**src/rtl/tdm_slot_scheduler.sv**
```systemverilog
// TDM frame/slot sequencer: recovers frame position from f0/c4 in the clk50 domain and issues bit strobes,
// slot/bit indices, per-slot routing enables and a frame-count interrupt. TDM_FRAME_CHECK_EN adds frame_err.
module tdm_slot_scheduler #(
  parameter int unsigned SLOTS          = 48,
  parameter int unsigned BITS_PER_SLOT  = 8,
  parameter int unsigned C4_PER_BIT     = 2,
  parameter int unsigned FRAMES_PER_INT = 8
) (
  input  logic       clk50,
  input  logic       reset_n,
  input  logic       c4,
  input  logic       f0,
  input  logic       mask_we,
  input  logic [5:0] mask_addr,
  input  logic       mask_wdata,
  input  logic       int_ack,
  output logic       bit_strobe,
  output logic [5:0] slot_num,
  output logic [2:0] bit_num,
  output logic       slot_active,
  output logic       frame_start,
  output logic       locked,
`ifdef TDM_FRAME_CHECK_EN
  output logic       frame_err,
`endif
  output logic       cpu_int
);

  localparam int unsigned POS_W        = 10;
  localparam int unsigned POS_MAX      = SLOTS * BITS_PER_SLOT * C4_PER_BIT - 1;
  localparam int unsigned POS_PER_SLOT = C4_PER_BIT * BITS_PER_SLOT;

  typedef enum logic {HUNT = 1'b0, RUN = 1'b1} state_e;

  logic [2:0]       c4_sync_q;
  logic [1:0]       f0_sync_q;
  logic             c4_rise_q, f0_smp_q;
  logic             f0_prev_q, f0_prev_d;
  state_e           state_q, state_d;
  logic [POS_W-1:0] pos_q, pos_d, pos_inc;
  logic             strobe_q, strobe_d, fs_q, fs_d, act_q, act_d;
  logic             locked_q, locked_d, int_q, int_d;
  logic [5:0]       slot_q, slot_d;
  logic [2:0]       bit_q, bit_d;
  logic [SLOTS-1:0] mask_q, mask_d;
  logic [7:0]       cnt_q, cnt_d;
`ifdef TDM_FRAME_CHECK_EN
  logic             err_q, err_d;
  assign frame_err = err_q;
`endif

  assign pos_inc     = pos_q + POS_W'(1);
  assign bit_strobe  = strobe_q;
  assign slot_num    = slot_q;
  assign bit_num     = bit_q;
  assign slot_active = act_q;
  assign frame_start = fs_q;
  assign locked      = locked_q;
  assign cpu_int     = int_q;

  // Two-flop synchronisers; the registered rise pulse and its f0 sample stay aligned.
  always_ff @(posedge clk50 or negedge reset_n) begin
    if (!reset_n) begin
      c4_sync_q <= '0;
      f0_sync_q <= '1;
      c4_rise_q <= 1'b0;
      f0_smp_q  <= 1'b1;
    end else begin
      c4_sync_q <= {c4_sync_q[1:0], c4};
      f0_sync_q <= {f0_sync_q[0], f0};
      c4_rise_q <= c4_sync_q[1] & ~c4_sync_q[2];
      f0_smp_q  <= f0_sync_q[1];
    end
  end

  always_comb begin
    state_d   = state_q;
    pos_d     = pos_q;
    f0_prev_d = f0_prev_q;
    strobe_d  = 1'b0;
    fs_d      = 1'b0;
    slot_d    = slot_q;
    bit_d     = bit_q;
    act_d     = act_q;
    mask_d    = mask_q;
    cnt_d     = cnt_q;
    int_d     = int_q & ~int_ack;
`ifdef TDM_FRAME_CHECK_EN
    err_d     = err_q & ~int_ack;
`endif

    if (mask_we && (32'(mask_addr) < SLOTS)) mask_d[mask_addr] = mask_wdata;

    if (c4_rise_q) begin
      f0_prev_d = f0_smp_q;
      if (state_q == HUNT) begin
        pos_d = '0;
        if (!f0_smp_q) begin
          state_d = RUN;
          fs_d    = 1'b1;
        end
      end else if (!f0_smp_q) begin
        // Realign; a held-low f0 only produces the first frame_start.
`ifdef TDM_FRAME_CHECK_EN
        if ((32'(pos_q) != POS_MAX) && (pos_q != '0)) err_d = 1'b1;
`endif
        pos_d = '0;
        fs_d  = f0_prev_q;
      end else if (32'(pos_q) == POS_MAX) begin
        pos_d = '0;
`ifdef TDM_FRAME_CHECK_EN
        err_d   = 1'b1;
        state_d = HUNT;
`endif
      end else begin
        pos_d = pos_inc;
        if ((32'(pos_inc) % C4_PER_BIT) == (C4_PER_BIT - 1)) begin
          strobe_d = 1'b1;
          bit_d    = 3'((32'(pos_inc) / C4_PER_BIT) % BITS_PER_SLOT);
          slot_d   = 6'(32'(pos_inc) / POS_PER_SLOT);
          act_d    = mask_q[slot_d];
        end
      end
    end

    locked_d = (state_d == RUN);

    // Frame counter runs off the registered frame_start so cpu_int follows it by one cycle.
    if (fs_q) begin
      if ((32'(cnt_q) + 32'd1) == FRAMES_PER_INT) begin
        int_d = 1'b1;
        cnt_d = '0;
      end else begin
        cnt_d = cnt_q + 8'd1;
      end
    end
  end

  always_ff @(posedge clk50 or negedge reset_n) begin
    if (!reset_n) begin
      state_q   <= HUNT;
      pos_q     <= '0;
      f0_prev_q <= 1'b1;
      strobe_q  <= 1'b0;
      fs_q      <= 1'b0;
      slot_q    <= '0;
      bit_q     <= '0;
      act_q     <= 1'b1;
      mask_q    <= '1;
      cnt_q     <= '0;
      int_q     <= 1'b0;
      locked_q  <= 1'b0;
`ifdef TDM_FRAME_CHECK_EN
      err_q     <= 1'b0;
`endif
    end else begin
      state_q   <= state_d;
      pos_q     <= pos_d;
      f0_prev_q <= f0_prev_d;
      strobe_q  <= strobe_d;
      fs_q      <= fs_d;
      slot_q    <= slot_d;
      bit_q     <= bit_d;
      act_q     <= act_d;
      mask_q    <= mask_d;
      cnt_q     <= cnt_d;
      int_q     <= int_d;
      locked_q  <= locked_d;
`ifdef TDM_FRAME_CHECK_EN
      err_q     <= err_d;
`endif
    end
  end

endmodule

```
**config.mk**
```make
export PLATFORM = asap7
export DESIGN_NAME = tdm_slot_scheduler
export DESIGN_NICKNAME = d
export VERILOG_FILES = /design/src/rtl/tdm_slot_scheduler.sv
export SDC_FILE = /design/constraint.sdc
export NUM_CORES = 1
export LEC_CHECK = 0
export ABC_AREA = 1
export ABC_CLOCK_PERIOD_IN_PS = 360
export BUFFER_PORTS_ARGS = -buffer_cell BUFx2_ASAP7_75t_R
export CORE_MARGIN = 1.5
export CORE_UTILIZATION = 35
export CORNER = TC
export CTS_CLUSTER_SIZE = 30
export DETAILED_ROUTE_END_ITERATION = 12
export GPL_TIMING_DRIVEN = 0
export RECOVER_POWER = 50
export SETUP_SLACK_MARGIN = 15.0
export SYNTH_ARGS = -nofsm -noshare
export SYNTH_HDL_FRONTEND = slang
export SYNTH_SLANG_ARGS = --single-unit
```
**constraint.sdc**
```tcl
# times in ps, capacitances in fF
create_clock -name clk50 -period 360 [get_ports clk50]
set_input_delay 54 -clock clk50 [delete_from_list [all_inputs] [get_ports clk50]]
set_output_delay 54 -clock clk50 [all_outputs]
set_load 10 [all_outputs]
```
==> impl_metrics.csv, run 1 <==
group,metric,value,unit
global_route,overflow,0,
setup_path,cp_slowest_stage_delay,79,ps
setup_path,critical_path_class,"reg -> reg",
layout,n_antenna_cell,0,
power_and_ir_drop,p_leak,61.9,nW
layout,synthToLayoutAreaGrowth,17.7,%
timing,setup_slack,26.0,ps
floorplan,die_w,17.4,um
route,drcViolationCount,0,
cts,htree_levels,3,
cts,clock_latency,66,ps
setup_path,reg2reg_from,"pos_q[3]$_DFFE_PN0P_",
placement,port_buffers,25,
setup_path,reg2reg_slack,26,ps
timing,relSlewSlack,51.9,%
synth,synth_top_area_cell,"DFFASRHQNx1",
timing,maxSlewViolCount,0,
worst_hold_path,hold_end,"cpu_int$_DFF_PN0_",
synth,synth_common_cells,"89 x NAND2x1, 88 x DFFASRHQNx1, 67 x NOR2x1",
timing,skew,4.28,ps
synth,synth-xor-area-share,2.43,%
cts,clk_path_buf_depth,2,
synth,ys_types,31,
flow_run,cap_violations,0,
synth,yosysSeqAreaShare,46.0,%
global_route,grt_usage,5.79,%
worst_hold_path,hold_depth,3,
power_and_ir_drop,ir_drop,2140,uV
layout,multiInputGateArea,34.5,um^2
setup_path,crit_chain,"NOR2x2, NAND3x2, OR2x2, XOR2x2, INVx3, AOI21x1, NAND2x1, NAND2x1, AOI21x1, OAI21x1",
floorplan,die_h,17.4,um
floorplan,start_util,36.0,%
floorplan,dieArea,303,um^2
placement,dp_hpwl,1040,um
synth,postSynthCellCount,514,
timing,setup_viol,0,
setup_path,r2r_end,"slot_active$_DFFE_PN1P_",
setup_path,path_delay_family,"simple AND/OR/NAND/NOR gates",
global_route,grt_pass1_vias,4511,
layout,drive_gt1_share,21.8,%
route,dr.pass1.iters,3,
synth,netlist_area,72.5,um^2
power_and_ir_drop,pwr_density_cell,7110,nW/um^2
global_route,grt_pass1_wl,2280,um
synth,synth_area_leaders,"DFFASRHQNx1 46%, NAND2x1 11%, NOR2x1 8.1%, AO21x1 4.5%, INVx1 3.7%",
setup_path,slowest_stage,"DFFASRHQNx1",
synth,synth_adder_area_share,0,%
setup_path,cp-start-kind,"flip-flop",
route,routed_wl,1400,um
timing,tightest_slew,154,ps
cts,clock-sinks,88,
layout,nets,680,
cts,cts-buffers-inserted,9,
setup_path,worstPathRequired,409,ps
setup_path,cp.depth,10,
placement,dp_slack,-22.2,ps
worst_hold_path,min_from,"int_ack",
synth,synth_comb_area_leader,"simple AND/OR/NAND/NOR gates",
synth,yosysWarnings,1,
route,ant_nets,0,
layout,fin_cells,775,
setup_path,path_buf_inv,1,
cts,cts_root_buf,"BUFx4",
synth,yosysTopAreaCellShare,46.0,%
synth,yosys.cell_count.top_type,"NAND2x1",
synth,yosys.area_share.simple,26.7,%
setup_path,cp-end-kind,"flip-flop",
synth,syn-mean-instance-area,0.141,um^2
power_and_ir_drop,finalPower,0.606,mW
floorplan,rows,52,
placement,post-place-cells,733,
route,wl_per_cell,1.81,um
layout,fillers,1035,
floorplan,io_pins,27,
route,first_iter_violations,73,
floorplan,coreArea,202,um^2
timing,tns,0,ps
timing,rsz0062_at_grt,"false",
synth,synthFlopType,"DFFASRHQNx1",
run_status,status,"finished, final reports clean",
timing,layout_min_cycle_time,334,ps
timing,finalHoldViolations,0,
setup_path,cp.arrival,383,ps
placement,globalplace.congestion,0.568,
synth,synth_compound_area_share,18.4,%
layout,seq_area,33.4,um^2
global_route,grt_max_degree,25,
timing,post-route-period-util,92.8,%
synth,ys_async_sr_fraction,100,%
synth,synth-seq-cells,88,
cts,cts_tree,"built",
setup_path,r2r_cells,10,
timing,max_freq,2990,MHz
setup_path,path_max_fanout,5,
route,drt-vias-per-instance,6.26,
worst_hold_path,hp-class,"in -> reg",
timing,whs,7.05,ps
route,vias,4848,
cts,clk_pin_slew,29,ps
-- worst max path at each step --
stage,endpoint,slack (ps),from
6_report,slot_active$_DFFE_PN1P_,26,pos_q[3]$_DFFE_PN0P_
3_5_place_dp,slot_active$_DFFE_PN1P_,-22,pos_q[0]$_DFFE_PN0P_
5_1_grt,slot_active$_DFFE_PN1P_,14,pos_q[1]$_DFFE_PN0P_
4_1_cts,slot_active$_DFFE_PN1P_,17,pos_q[3]$_DFFE_PN0P_
3_3_place_gp,slot_active$_DFFE_PN1P_,-20,pos_q[0]$_DFFE_PN0P_
2_1_floorplan,slot_active$_DFFE_PN1P_,24,pos_q[0]$_DFFE_PN0P_
-- layer usage --
layer  global-route usage [%]  wire [um]
M2                       13.8        590
M3                       11.5        688
M4                       1.63         98
M5                       1.23         23
M6                          0          0
M7                          0          0
-- worst register-to-register path, stage by stage (launching register included) --
cell	delay [ps]
DFFASRHQNx1	79
NOR2x2	37
NAND3x2	23
OR2x2	32
XOR2x2	49
INVx3	23
AOI21x1	20
NAND2x1	12
NAND2x1	18
AOI21x1	15
OAI21x1	9
-- kinds of logic after synthesis --
| logic type | Yosys count |
|---|---|
| xor+xnor | 11 |
| simple gates | 208 |
| compound gates | 122 |
| other cells | 1 |
| buf+inv | 84 |
| flops | 88 |
-- power by group --
group	internal (mW)	leakage, nW	switching (mW)
clock	0.0648	2.00	0.106
combinational	0.0604	44.9	0.0863
sequential	0.265	15.0	0.0239
-- layout make-up --
class / instances / share of cell area [%]
multi-input combinational: 341 / 40.4
tap: 104 / 3.55
inverter: 66 / 3.57
timing repair buffer: 55 / 5.04
sequential: 88 / 39.1
clock buffer: 10 / 1.32
clock inverter: 5 / 0.581
buffer: 18 / 1.88
tie: 88 / 4.51
-- placed cells by master, fill, tap and decap left out, drive strengths merged, types with 8 or more instances in the layout --
master / n
XOR2: 11
AO21: 37
AND3: 19
TIEHI: 88
AOI211: 8
AOI21: 21
NAND2: 93
NOR2: 72
OAI21: 23
DFFASRHQN: 88
INV: 71
BUF: 83
OA21: 24
-- timing repair --
action,in CTS,in global routing
gates resized for setup,1,2
hold endpoints to repair,23,8
hold buffers,4,3
pin swaps,1,3
setup endpoints to repair,9,1
setup buffers,4,16
-- flip-flops by register name, summed over array words and instances (netlist names), 2 cells and up --
name	cells
c4_sync_q	3
pos_q	10
f0_sync_q	2
cnt_q	8
mask_q	48
slot_num	6
bit_num	3
-- per-stage QoR --
stage | util [%] | area, um^2
2_1_floorplan | - | 76.3
4_1_cts | 41.9 | 84.4
6_report | 42.3 | 85.3
3_5_place_dp | 40.7 | 82.1
3_3_place_gp | 40.2 | 81.2
5_1_grt | 42.3 | 85.3
Power figures use the tool's default switching activity.
==> run 2, diff against run 1 <==
--- a/config.mk
+++ b/config.mk
@@ -5,7 +5,7 @@
 export SDC_FILE = /design/constraint.sdc
 export NUM_CORES = 1
 export LEC_CHECK = 0
-export ABC_AREA = 1
+export ABC_AREA = 0
 export ABC_CLOCK_PERIOD_IN_PS = 360
 export BUFFER_PORTS_ARGS = -buffer_cell BUFx2_ASAP7_75t_R
 export CORE_MARGIN = 1.5
@@ -15,6 +15,7 @@
 export DETAILED_ROUTE_END_ITERATION = 12
 export GPL_TIMING_DRIVEN = 0
 export RECOVER_POWER = 50
+export REMOVE_ABC_BUFFERS = 1
 export SETUP_SLACK_MARGIN = 15.0
 export SYNTH_ARGS = -nofsm -noshare
 export SYNTH_HDL_FRONTEND = slang
==> run 2 against run 1 <==
Effect of this change:
- core utilization shrank 0.53 points
- synthesized cell count shrank 1.2%
- sequential share of layout area grew 0.80 points
- combinational power grew 9.5%
- global-route usage grew 0.31 points
- critical path depth shrank 2
- cell area shrank 2.0%
- sequential power grew 2%
- clock skew grew 0.59 ps
- area after synthesis shrank 1.7%
- highest routed layer unchanged
- flip-flop and latch count is the same
- die area shrank 1.4%
==> impl_metrics.csv, run 2 <==
group,metric,value,unit
run_status,status,"finished, final reports clean",
floorplan,rows,52,
timing,tns,0,ps
timing,whs,10.1,ps
global_route,grt_max_degree,49,
timing,finalHoldViolations,0,
worst_hold_path,hp-class,"in -> async",
synth,synth_adder_area_share,0,%
layout,fin_cells,750,
global_route,grt_pass1_vias,4561,
placement,port_buffers,26,
power_and_ir_drop,p_int,0.401,mW
floorplan,die_w,17.3,um
power_and_ir_drop,p_leak,60.9,nW
layout,most-common-layout-cells,"88 x DFFASRHQNx1, 88 x TIEHIx1, 65 x INVx1, 55 x AO21x1, 40 x NOR2x1",
route,drt-vias-per-instance,6.74,
cts,clock_latency,68,ps
layout,drive_gt1_share,25.9,%
power_and_ir_drop,pwr_density_cell,7540,nW/um^2
layout,largest_registers,"mask_q x48, pos_q x10, cnt_q x8",
synth,synth_area_leaders,"DFFASRHQNx1 47%, AO21x1 6.7%, NOR2x1 5.0%, AND3x1 4.7%, INVx1 4.0%",
timing,tightest_slew,217,ps
synth,yosys.area_share.simple,25.0,%
route,wl_m3,724,um
route,dr.pass1.iters,4,
route,wl_per_cell,1.96,um
timing,layout_min_cycle_time,349,ps
synth,synth_comb_area_leader,"simple AND/OR/NAND/NOR gates",
cts,cts_root_buf,"BUFx4",
global_route,overflow,0,
layout,nets,654,
route,dr.max_layer_used,"M5",
setup_path,path_max_fanout,4,
synth,yosysWarnings,1,
timing,post-route-period-util,97.0,%
synth,synth-xor-area-share,2.92,%
synth,synthFlopType,"DFFASRHQNx1",
layout,regMostFlops,"mask_q",
global_route,grt_pass1_wl,2370,um
synth,netlist_area,71.3,um^2
layout,fin_area,83.6,um^2
synth,syn-mean-instance-area,0.140,um^2
cts,clk_pin_slew,29,ps
layout,n_antenna_cell,0,
floorplan,die_h,17.3,um
floorplan,start_util,35.6,%
timing,relSlewSlack,32.0,%
flow_run,cap_violations,0,
setup_path,critical_path_class,"reg -> reg",
cts,clk_path_buf_depth,2,
global_route,grt_usage,6.10,%
layout,seq_area,33.4,um^2
power_and_ir_drop,combPwrFrac,25.5,%
synth,yosysSeqAreaShare,46.8,%
power_and_ir_drop,finalPower,0.631,mW
synth,yosys.cell_count.top_type,"DFFASRHQNx1",
placement,globalplace.congestion,0.567,
synth,ys_types,40,
timing,setup_slack,10.7,ps
layout,fillers,1018,
cts,cts_tree,"built",
route,vias,5056,
placement,dp_slack,-69.4,ps
setup_path,cp-end-kind,"flip-flop",
route,ant_nets,0,
route,first_iter_violations,142,
layout,utilization,41.8,%
floorplan,dieArea,298,um^2
synth,synth_common_cells,"88 x DFFASRHQNx1, 66 x INVx1, 55 x AO21x1",
power_and_ir_drop,power.switching,0.230,mW
placement,post-place-cells,700,
synth,yosysTopAreaCellShare,46.8,%
layout,largest_reg_flops,48,
timing,rsz0062_at_grt,"true",
cts,cts-buffers-inserted,9,
placement,post_dp_cell_area,78.7,um^2
synth,synth_top_area_cell,"DFFASRHQNx1",
setup_path,worstPathRequired,411,ps
timing,setup_viol,0,
synth,synth_compound_area_share,18.1,%
synth,synth-seq-cells,88,
synth,ys_async_sr_fraction,100,%
cts,htree_levels,3,
route,wl_m4,124,um
power_and_ir_drop,p_clk_share,27.6,%
setup_path,cp.arrival,401,ps
floorplan,io_pins,27,
route,drcViolationCount,0,
timing,skew,4.86,ps
timing,maxSlewViolCount,0,
power_and_ir_drop,ir_drop,1990,uV
cts,clock-sinks,88,
layout,synthToLayoutAreaGrowth,17.3,%
layout,multiInputGateArea,32.9,um^2
power_and_ir_drop,netSwitchingFraction,36.4,%
route,routed_wl,1470,um
synth,postSynthCellCount,508,
placement,dp_hpwl,1040,um
timing,max_freq,2860,MHz
floorplan,coreArea,200,um^2
setup_path,cp-start-kind,"flip-flop",
power_and_ir_drop,p_seq_share,46.9,%
route,m2_length,600,um
## run 2: cell types whose count changed in the layout (fill, tap and decap cells not counted), sizes merged, moves of 18 or more
| cell | previous run | this run |
|---|---|---|
| NAND2 | 93 | 27 |
| NOR2 | 72 | 42 |
| AND2 | 6 | 26 |
| AND3 | 19 | 38 |
| AOI21 | 21 | 2 |
| OR3 | 6 | 25 |
| AO21 | 37 | 55 |
## run 2: power by group through the flow
stage          logic, mW  clock network [mW]  registers [mW]
2_1_floorplan      0.117                   0           0.304
3_3_place_gp       0.144                   0           0.308
3_5_place_dp       0.149                   0           0.308
4_1_cts            0.163               0.178           0.296
5_1_grt            0.169               0.188           0.298
6_report           0.161               0.174           0.296
## run 2: area by class of cell
cell class,instances,share of cell area [%]
clock buffer,9,1.10
clock inverter,7,1.67
inverter,67,3.54
multi-input combinational,325,39.4
sequential,88,39.9
tap,104,3.63
tie,88,4.60
timing repair buffer,62,6.17
## run 2: metal layers
metal	GRT usage [%]	vias to the layer above
M7	0	-
M1	-	1895
M4	1.93	24
M3	11.9	266
M6	0	0
M5	1.16	0
M2	14.7	2871
## run 2: path summary, 6_finish.rpt
path	from	to	slack, ps	cells past startpoint
setup / recovery	pos_q[1]$_DFFE_PN0P_	slot_active$_DFFE_PN1P_	11	8
hold reg to reg	f0_sync_q[1]$_DFF_PN1_	f0_smp_q$_DFF_PN1_	42	1
min in group clk50	c4	c4_sync_q[0]$_DFF_PN0_	17	3
max in group asynchronous	reset_n	mask_q[41]$_DFFE_PN1P_	142	3
setup reg to reg	pos_q[1]$_DFFE_PN0P_	slot_active$_DFFE_PN1P_	11	8
hold / removal	reset_n	bit_num[0]$_DFFE_PN0P_	10	2
## run 2: what timing repair did
action                                 4_1_cts  5_1_grt
hold buffers                                 6        1
pin swaps                                   12        0
endpoints found under the hold margin       10        1
setup endpoints to repair                   20        4
resized for setup                            8        0
setup buffers                               26        1
## run 2: kinds of logic (layout without fill, tap and decap cells)
| kind of cell | Yosys count | after routing |
|---|---|---|
| AND/OR/NAND/NOR | 195 | 195 |
| AO/OA/AOI/OAI | 117 | 117 |
| buffers and inverters | 94 | 145 |
| flip-flops | 88 | 88 |
| XOR/XNOR | 13 | 13 |
| other | 1 | 88 |
## run 2: critical path, stage by stage, from the launching register on
cell	delay (ps)
DFFASRHQNx1	69
BUFx3	26
OR5x1	63
NOR2x1	30
OR2x2	35
AO221x1	32
OA22x2	25
AND3x1	25
OA31x2	27
